<file path="config.mk">
export PLATFORM = asap7
export DESIGN_NAME = reaction_timer_bcd
export DESIGN_NICKNAME = d
export VERILOG_FILES = /design/src/rtl/reaction_timer_bcd.sv
export SDC_FILE = /design/constraint.sdc
export NUM_CORES = 1
export LEC_CHECK = 0
export ABC_AREA = 1
export BUFFER_PORTS_ARGS = -buffer_cell BUFx2_ASAP7_75t_R
export CORE_MARGIN = 1
export CORE_UTILIZATION = 40
export CORNER = BC
export DETAILED_ROUTE_END_ITERATION = 8
export PLACE_DENSITY = 0.63
export REMOVE_ABC_BUFFERS = 1
export SKIP_CTS_REPAIR_TIMING = 1
export SLEW_MARGIN = 5
export SYNTH_ARGS = -nofsm -noshare
export SYNTH_HDL_FRONTEND = slang
export SYNTH_SLANG_ARGS = --single-unit
</file>
<file path="constraint.sdc">
# times in ps, capacitances in fF
create_clock -name clock -period 449 [get_ports clock]
set_input_delay 89.8 -clock clock [delete_from_list [all_inputs] [get_ports clock]]
set_output_delay 89.8 -clock clock [all_outputs]
set_load 2 [all_outputs]
</file>
<file path="src/rtl/reaction_timer_bcd.sv">
// reaction_timer_bcd: measures how long `enable` stays high, in milliseconds,
// as 4-digit packed BCD. It latches each finished run, tracks the best
// (lowest) run that did not overflow, and drives the seven-segment decoders.
// Ports:
//   clock       system clock; all logic on the rising edge
//   reset       synchronous, active-high
//   enable      count enable from the game FSM (high = timing in progress)
//   count_bcd   live count {thousands, hundreds, tens, ones}
//   result_bcd  last completed reaction time
//   best_bcd    best valid time since reset (0x9999 until one is recorded)
//   best_valid  high once a non-overflow result has been recorded
//   done        one-cycle pulse when result_bcd updates
//   overflow    count saturated at 9999 during the current/last run
module reaction_timer_bcd #(
    parameter int TICK_DIV = 50000,
    parameter int PRE_W    = 16
) (
    input  logic        clock,
    input  logic        reset,
    input  logic        enable,
    output logic [15:0] count_bcd,
    output logic [15:0] result_bcd,
    output logic [15:0] best_bcd,
    output logic        best_valid,
    output logic        done,
    output logic        overflow
);

    localparam logic [PRE_W-1:0] PRE_LAST = PRE_W'(TICK_DIV - 1);

    // The state register doubles as the delayed copy of enable used for
    // edge detection.
    typedef enum logic {
        IDLE     = 1'b0,
        COUNTING = 1'b1
    } state_t;

    state_t           state;
    state_t           state_nxt;
    logic [PRE_W-1:0] prescaler;

    logic rise;
    logic fall;
    logic run;
    logic tick;

    // BCD +1: each digit at 9 wraps to 0 and passes the carry upward.
    function automatic logic [15:0] bcd_inc(input logic [15:0] v);
        logic [15:0] r;
        logic        carry;
        r     = v;
        carry = 1'b1;
        for (int i = 0; i < 4; i++) begin
            if (carry) begin
                if (v[4*i +: 4] == 4'd9) begin
                    r[4*i +: 4] = 4'd0;
                end else begin
                    r[4*i +: 4] = v[4*i +: 4] + 4'd1;
                    carry       = 1'b0;
                end
            end
        end
        return r;
    endfunction

    // State register
    always_ff @(posedge clock) begin
        if (reset) begin
            state <= IDLE;
        end else begin
            state <= state_nxt;
        end
    end

    // Next-state logic
    always_comb begin
        state_nxt = enable ? COUNTING : IDLE;
    end

    // Output/control decode
    always_comb begin
        rise = 1'b0;
        fall = 1'b0;
        run  = 1'b0;
        case (state)
            IDLE:     rise = enable;
            COUNTING: begin
                run  = enable;
                fall = ~enable;
            end
            default:  ;
        endcase
        tick = run && (prescaler == PRE_LAST);
    end

    // Datapath
    always_ff @(posedge clock) begin
        if (reset) begin
            prescaler  <= '0;
            count_bcd  <= 16'h0000;
            result_bcd <= 16'h0000;
            best_bcd   <= 16'h9999;
            best_valid <= 1'b0;
            done       <= 1'b0;
            overflow   <= 1'b0;
        end else begin
            done <= 1'b0;
            if (rise) begin
                count_bcd <= 16'h0000;
                prescaler <= '0;
                overflow  <= 1'b0;
            end else if (run) begin
                if (tick) begin
                    prescaler <= '0;
                    // Saturate at 9999 rather than wrap to 0000.
                    if (count_bcd == 16'h9999) begin
                        overflow <= 1'b1;
                    end else begin
                        count_bcd <= bcd_inc(count_bcd);
                    end
                end else begin
                    prescaler <= prescaler + PRE_W'(1);
                end
            end else if (fall) begin
                result_bcd <= count_bcd;
                done       <= 1'b1;
                prescaler  <= '0;
                // Packed BCD orders like binary, so a plain compare works.
                if (!overflow && (!best_valid || (count_bcd < best_bcd))) begin
                    best_bcd   <= count_bcd;
                    best_valid <= 1'b1;
                end
            end
        end
    end

endmodule

</file>
[After elaboration in Yosys (flattened, before gate mapping)]
Cells that the tools add are included.
Operators by class
  shifts and indexed selects: 0
  mux-type cells: 32
  divide/modulo/power cells: 0
  $lt $le $gt $ge: 1
  bitwise logic cells: 4
  equality and inequality tests: 6
  multiply operators: 0
  reductions and logical operators: 15
  $add $sub $neg: 5
Operator list (count)
  16-bit 2-to-1 mux: 3
  16-bit == test, second input constant: 2
  1-bit 2-to-1 mux: 25
  16-bit by 1-bit adder with 16-bit output, second input constant: 1
  4-bit by 1-bit adder with 4-bit output, second input constant: 4
  4-bit == test, second input constant: 4
  16-bit less-than comparator: 1
  4-bit 2-to-1 mux: 4
  4-bit AND reduction: 4
  3-bit AND reduction: 3
  1-bit inverter: 4
  3-bit OR reduction: 1
  1-bit logical AND: 2
  1-bit zero test: 2
  2-bit nonzero test: 1
  2-bit OR reduction: 1
  1-bit logical OR: 1
Storage, ports and cells
  latch bits: 0
  memory bits (read-only): 0
  RAM bits: 0
  memories: 0
  output and inout port bits: 51
  input port bits: 3
  logic and storage cells: 74
  register bits: 68

[Depth between registers and ports, before layout]
Gate-level depths: netlist of the first run.
  word-level depth: 20
  mapped depth: 13
  gate-level depth less buffers: 11

[Least setup slack after synthesis of the first run]
No wires, ideal clock.
  kind: input-to-reg
  start point: in enable
  end point: reg best_bcd[11]
  data required time: 433.6 ps
  stages on the path: 7
  setup time: 15.4 ps
  setup slack: 190.7 ps
  data arrival time: 242.9 ps
  path buffers: 1
  cell sequence: NOR2x1 AND2x2 INVx1 AOI21x1 BUFx6f NAND2x1 NAND2x1
On the way
  word-level cells in the longest chain between the ends: 3
  elaborated cells between the ends (all ways): 7
  those cells by class: mux (3); bitwise (3); reduce/logical (1)
Ends and longest elaborated chain
  start, declared: RTL line 20  | input logic enable,
  1-bit 2-to-1 mux or 1-bit inverter (tied branches): RTL line 85, 89
  1-bit inverter (no source line) or 1-bit 2-to-1 mux (tied branches)
  4-bit AND reduction (no source line) *
  end signal, assigned: RTL line 130  | best_bcd <= count_bcd;
  end, declared: RTL line 23  | output logic [15:0] best_bcd,
Every way passes the cells marked *; elsewhere a longest branch is shown, timed or not.
A chain may end at the register's enable or synchronous reset.

[Worst setup path after layout of the first run]
  start point: reg state
  end point: reg count_bcd[4]
On the way
  word-level cells in the longest chain between the ends: 3
  elaborated cells between the ends (all ways): 5
  those cells by class: mux (2); reduce/logical (3)
Ends and longest elaborated chain
  start, declared: RTL line 38  | state_t state;
  start signal, assigned: RTL line 71  | state <= state_nxt;
  1-bit 2-to-1 mux: RTL line 85  | case (state)
  1-bit logical AND: RTL line 93  | tick = run && (prescaler == PRE_LAST);
  4-bit AND reduction (no source line)
  end signal, assigned: RTL line 119  | count_bcd <= bcd_inc(count_bcd);
  end, declared: RTL line 21  | output logic [15:0] count_bcd,
Several ways; a longest one is shown, not always the timed one.

==> results of run 1 <==
[per-stage QoR]
step	power [mW]	setup WS, ps	std cells	utilization
after floorplan	0.2765	117.6	513	-
after global placement	0.2876	123.1	663	0.4310
after detailed placement	0.2879	121.1	663	0.4310
after CTS	0.4913	146.5	679	0.4445
after global routing	0.5007	134.9	679	0.4445
final	0.4872	144.4	679	0.4445
[cell type report]
| cell class | instances | area share |
|---|---|---|
| Tap cell | 94 | 0.03781 |
| Inverter | 81 | 0.05249 |
| Timing Repair Buffer | 56 | 0.05692 |
| Multi-Input combinational cell | 364 | 0.5489 |
| Sequential cell | 68 | 0.2735 |
| Clock buffer | 15 | 0.02936 |
| Clock inverter | 1 | 0.001006 |
[sequential cells by signal (all words and copies together), names as in the netlist]
name and cells:
best_bcd 16, overflow 1, result_bcd 16, done 1
count_bcd 16, prescaler 16, best_valid 1, state 1
[power groups by stage]
stage | clock (mW) | sequential [mW] | combinational (mW)
final | 0.208 | 0.238 | 0.0418
after global routing | 0.219 | 0.237 | 0.0440
after CTS | 0.212 | 0.238 | 0.0421
after detailed placement | 0 | 0.246 | 0.0420
after global placement | 0 | 0.246 | 0.0418
after floorplan | 0 | 0.245 | 0.0311
[Yosys cell counts, types with 3 or more instances]
cell      instances  area [um2]
XOR2x2           21       3.368
XNOR2x2          11       1.764
AND4x1           10       1.021
AOI21x1          56       6.532
OAI21x1          39       4.549
OR4x1             5      0.5103
DFFHQNx1         68       19.83
NOR2x1           51       4.461
AO22x1            3      0.3937
INVx1            70       3.062
OA21x2           14       1.429
NOR3x1            4      0.6415
INVx3             3      0.2187
OA211x2          22       2.566
INVx2             6      0.3499
BUFx6f            6      0.8748
AND3x1            3      0.2624
BUFx3             6      0.5249
NAND3x1          13       2.085
NAND2x2           3      0.4374
NAND2x1          90       7.873
BUFx2            22       1.604
AND2x2            8      0.6998
AO21x1            5      0.4374
[logic make-up (layout without fill, tap and decap cells)]
group                  Yosys count  after routing  share of synthesized area
AO/OA/AOI/OAI                  141            141                     0.2443
XOR/XNOR                        32             32                    0.07713
buffers and inverters          116            153                     0.1041
flip-flops                      68             68                     0.2980
AND/OR/NAND/NOR                191            191                     0.2765
[critical path, delay by kind of cell, from the launching register on]
family / cells / cell delay (ps)
AND/OR/NAND/NOR: 5 / 172
XOR/XNOR: 1 / 39
flip-flops: 1 / 76
[per-layer routing]
metal | routed length (um) | up-vias | global-route usage
M6 | 0 | 0 | 0
M5 | 38 | 0 | 0.02532
M7 | 0 | - | 0
M3 | 631 | 193 | 0.1437
M4 | 80 | 41 | 0.01604
M2 | 531 | 2465 | 0.1680
M1 | - | 1816 | -
[worst paths after layout]
path                               endpoint  cells after the start                      start
setup reg to reg  count_bcd[4]$_SDFFE_PP0P_                      6           state$_SDFF_PP0_
hold reg to reg   prescaler[1]$_SDFFE_PP0P_                      1  prescaler[1]$_SDFFE_PP0P_
hold / removal    prescaler[1]$_SDFFE_PP0P_                      1  prescaler[1]$_SDFFE_PP0P_
setup / recovery  count_bcd[4]$_SDFFE_PP0P_                      6           state$_SDFF_PP0_
==> out/metrics.yaml, run 1 <==
outcome:
  status: "completed"
sta:
  final-setup-viol-count: 0
  finalMaxSlewViolations: 0
  min_period_over_period: 0.6784
  period_needed_ps: 304.6
  hold_violations: 0
  holdWs_ps: 42.86
  grt_setup_unrepaired: "no"
  worst_pin_slew_ps: 136.2
  timing.fmax_mhz: 3283
  fin_worst_skew_ps: 2.949
  setup_tns_ps: 0
  relSlewSlack: 0.5743
die:
  io_pins: 54
  dieWidth_um: 14.90
  initial_core_util: 0.4080
  core_um2: 163.1
  rows: 47
  dieArea_um2: 221.9
  die_height_um: 14.90
detailed_routing:
  firstDrtPassIters: 4
  drc_errors: 0
  routed_wirelength_mm: 1.281
  via_per_inst: 6.649
  dr.first_iter.drc_count: 87
  wire_per_inst_um: 1.887
  antenna_left: 0
  num_vias: 4515
cells_and_area:
  layout.cells.most_common: "NAND2x1"
  seqCellArea_um2: 19.83
  num-fill-cells: 824
  area_growth_pct: 8.940
  n_antenna_cell: 0
  layout_common_cells: "90 x NAND2x1, 70 x INVx1, 68 x DFFHQNx1"
  multi_input_area_um2: 39.79
  drive_above_1_share: 0.2803
  design_area_um2: 72.49
  final_nets: 583
clock_tree:
  cts_root_buffer: "BUFx4"
  cts_tree: "done"
  cts_buffer_depth: 2
  cts_buffers: 9
  cts_sinks: 68
  insertion_delay_ps: 47
  clkTransAtPathRegs_ps: 17
  htree_levels: 3
worst_setup_path:
  cpMostUsedCell: "NOR2x1"
  max_stage_delay_ps: 76
  arrival_ps: 341
  slowest_stage: "DFFHQNx1"
  critical_path_class: "reg -> reg"
  start_kind: "register"
  reg2reg_setup_slack_ps: 144
  worst_setup_path_end_kind: "register"
  path_cells: "NOR2x1 -> AND4x1 -> NAND3x1 -> NOR3x1 -> XOR2x2 -> NOR2x1"
  worst_ep_required_time_ps: 486
  worstPathMaxFanout: 13
power_and_ir_drop:
  sw_frac_of_total: 0.2384
  ir_drop_mv: 1.536
  p_sw_mw: 0.1161
  p_clk_frac: 0.427
  p_per_area_nw_per_um2: 6721
  leakage_nw: 46.73
  seq_power_share: 0.488
  intPower_mw: 0.3710
  combinationalPowerShare: 0.086
place:
  portBuffers: 53
  placed_area_um2: 70.29
  hpwl_um: 981
  globalplace.congestion: 0.5733
run:
  cap_violations: 0
hold_path:
  worst_hold_path_type: "reg -> reg"
yosys:
  synth.avg_cell_area_um2: 0.1214
  synth-seq-cells: 68
  synthFlopType: "DFFHQNx1"
  ys_types: 31
  syn-cell-area_um2: 66.54
  ys_seq_area_frac: 0.2980
  synth_cells: 548
  async_flop_share: 0
  ys.warnings.count: 1
global_routing:
  overflow: 0
  grt_pass1_vias: 4258
  grt_max_degree: 34
  grt.total_usage: 0.07270
  grt_pass1_wl_mm: 2.093
(Power assumes the default switching activity.)
==> inputs of run 2 (changes only) <==
ABC_AREA = 0   (was 1)
PLACE_DENSITY = 0.66   (was 0.63)
clock period = 250 ps   (was 449 ps; I/O delays follow)
==> run 2 against run 1 <==
Against the previous run:
- clock skew decreased by 0.12 ps
- die area decreased by 18%
- non-clock buffer count increased by 40
- synthesized area decreased by 21%
- critical endpoint is now prescaler[15]$_SDFFE_PP0P_
- largest cell class unchanged
- highest routed layer unchanged
==> out/metrics.yaml, run 2 <==
sta:
  finalMaxSlewViolations: 0
  fin_worst_skew_ps: 2.829
  worst_slack_ps: 5.371
  period_needed_ps: 244.6
  worst_pin_slew_ps: 115.5
  min_period_over_period: 0.9785
  grt_setup_unrepaired: "no"
  hold_violations: 0
  holdWs_ps: 22.01
  timing.fmax_mhz: 4088
  final-setup-viol-count: 0
  relSlewSlack: 0.6390
yosys:
  syn-cell-area_um2: 52.63
  synth_cells: 425
  ys_seq_area_frac: 0.3767
  ys.warnings.count: 1
  synth-seq-cells: 68
  synth.top_cells.by_area: "DFFHQNx1 38%, OA211x2 7.8%, INVx1 5.2%"
  synthTopCellsByCount: "68 x DFFHQNx1, 63 x INVx1, 35 x OA211x2"
  synth_compound_area_frac: 0.2247
  synth.avg_cell_area_um2: 0.1238
  netlist.area_leader.share: 0.3767
  synth_comb_area_leader: "simple AND/OR/NAND/NOR gates"
  synthAdderAreaFrac: 0.002493
  synthSimpleGateAreaFrac: 0.2548
  yosysMostFrequentCell: "DFFHQNx1"
  synthFlopType: "DFFHQNx1"
  yosys.area.top_type: "DFFHQNx1"
  synth_xor_area_frac: 0.04598
  ys_types: 32
  async_flop_share: 0
hold_path:
  worst_hold_path_type: "in -> reg"
worst_setup_path:
  worst_ep_required_time_ps: 286
  worst_setup_path_end_kind: "register"
  worstPathMaxFanout: 5
  critical_path_class: "reg -> reg"
  arrival_ps: 281
  start_kind: "register"
run:
  cap_violations: 0
cells_and_area:
  final_nets: 510
  final_core_util: 0.4850
  multi_input_area_um2: 27.79
  seqCellArea_um2: 19.83
  final_cells: 596
  design_area_um2: 62.66
  area_growth_pct: 19.06
  layout_common_cells: "68 x DFFHQNx1, 63 x INVx1, 54 x BUFx2"
  layout.cells.most_common: "DFFHQNx1"
  drive_above_1_share: 0.3906
  num-fill-cells: 694
  n_antenna_cell: 0
die:
  dieWidth_um: 13.47
  io_pins: 54
  die_height_um: 13.47
  dieArea_um2: 181.5
  core_um2: 129.2
  initial_core_util: 0.4074
  rows: 42
global_routing:
  grt_max_degree: 35
  grt_pass1_wl_mm: 1.825
  grt.total_usage: 0.07992
  overflow: 0
  grt_pass1_vias: 3809
place:
  hpwl_um: 839
  globalplace.congestion: 0.5517
  portBuffers: 53
  pre_cts_ws_ps: 6.006
  placed_area_um2: 60.74
  place_inst: 580
clock_tree:
  insertion_delay_ps: 47
  htree_levels: 3
  cts_sinks: 68
  clkTransAtPathRegs_ps: 17
  cts_buffers: 9
  cts_root_buffer: "BUFx4"
  cts_buffer_depth: 2
  cts_tree: "done"
detailed_routing:
  routed_wirelength_mm: 1.134
  antenna_left: 0
  num_vias: 4115
  dr.first_iter.drc_count: 98
  wire_per_inst_um: 1.903
  drc_errors: 0
  firstDrtPassIters: 3
  via_per_inst: 6.904
power_and_ir_drop:
  p_clk_frac: 0.379
  intPower_mw: 0.6536
  seq_power_share: 0.500
  ir_drop_mv: 4.045
  sw_frac_of_total: 0.2501
  combinationalPowerShare: 0.121
  leakage_nw: 44.17
  p_sw_mw: 0.2180
  p_per_area_nw_per_um2: 13910
outcome:
  status: "completed"
-- run 2: cell count changes after synthesis, sizes merged, moves of 16 or more --
cell,change
AO21,+24
NAND2,-62
OAI21,-28
AOI21,-51
INV,-16
NOR2,-46
AND3,+18
OR3,+26
-- run 2: cells by family after synthesis --
kind of cell,after synthesis
AND/OR/NAND/NOR,145
buffers and inverters,90
AO/OA/AOI/OAI,106
adder cells (fa/ha/maj),1
XOR/XNOR,15
flip-flops,68
-- run 2: per-stage QoR --
| step | TNS [ps] | power (mW) |
|---|---|---|
| floorplan | -120.8 | 0.5264 |
| global placement | 0 | 0.5558 |
| detailed placement | 0 | 0.5565 |
| CTS | 0 | 0.8755 |
| global route | 0 | 0.8938 |
| finish | 0 | 0.8716 |
-- run 2: final cells by class --
cell class              instances  share of cell area
flip-flops and latches         68              0.3164
clock inverters                 2            0.002327
inverters                      65             0.04584
repair buffers                 96              0.1245
clock buffers                  14             0.02839
well taps                      84             0.03909
multi-input cells             267              0.4435
-- run 2: metal layers --
metal	track usage	wire length, um
M6	0	0
M7	0	0
M5	0.01985	28
M4	0.03224	100
M2	0.1864	472
M3	0.1522	534
-- run 2: worst paths after layout --
| kind | from | endpoint | slack, ps | cells after the start |
|---|---|---|---|---|
| max | prescaler[3]$_SDFFE_PP0P_ | prescaler[15]$_SDFFE_PP0P_ | 5 | 7 |
| min | reset | prescaler[7]$_SDFFE_PP0P_ | 22 | 2 |
| max reg2reg | prescaler[3]$_SDFFE_PP0P_ | prescaler[15]$_SDFFE_PP0P_ | 5 | 7 |
| min reg2reg | prescaler[3]$_SDFFE_PP0P_ | prescaler[3]$_SDFFE_PP0P_ | 47 | 2 |
-- run 2: power groups by stage --
| stage | logic [mW] | registers (mW) | clock network (mW) |
|---|---|---|---|
| final | 0.105 | 0.436 | 0.330 |
| after global routing | 0.111 | 0.436 | 0.347 |
| after CTS | 0.106 | 0.436 | 0.333 |
| after detailed placement | 0.106 | 0.451 | 0 |
| after global placement | 0.105 | 0.451 | 0 |
| after floorplan | 0.0751 | 0.451 | 0 |
-- run 2: worst max-delay path, stage by stage, from the launching register on --
cell and delay (ps):
DFFHQNx1 42, OR4x1 38, OR5x1 38, OR5x1 42, OR2x2 22, OR2x2 18, OR3x1 22, AOI21x1 9
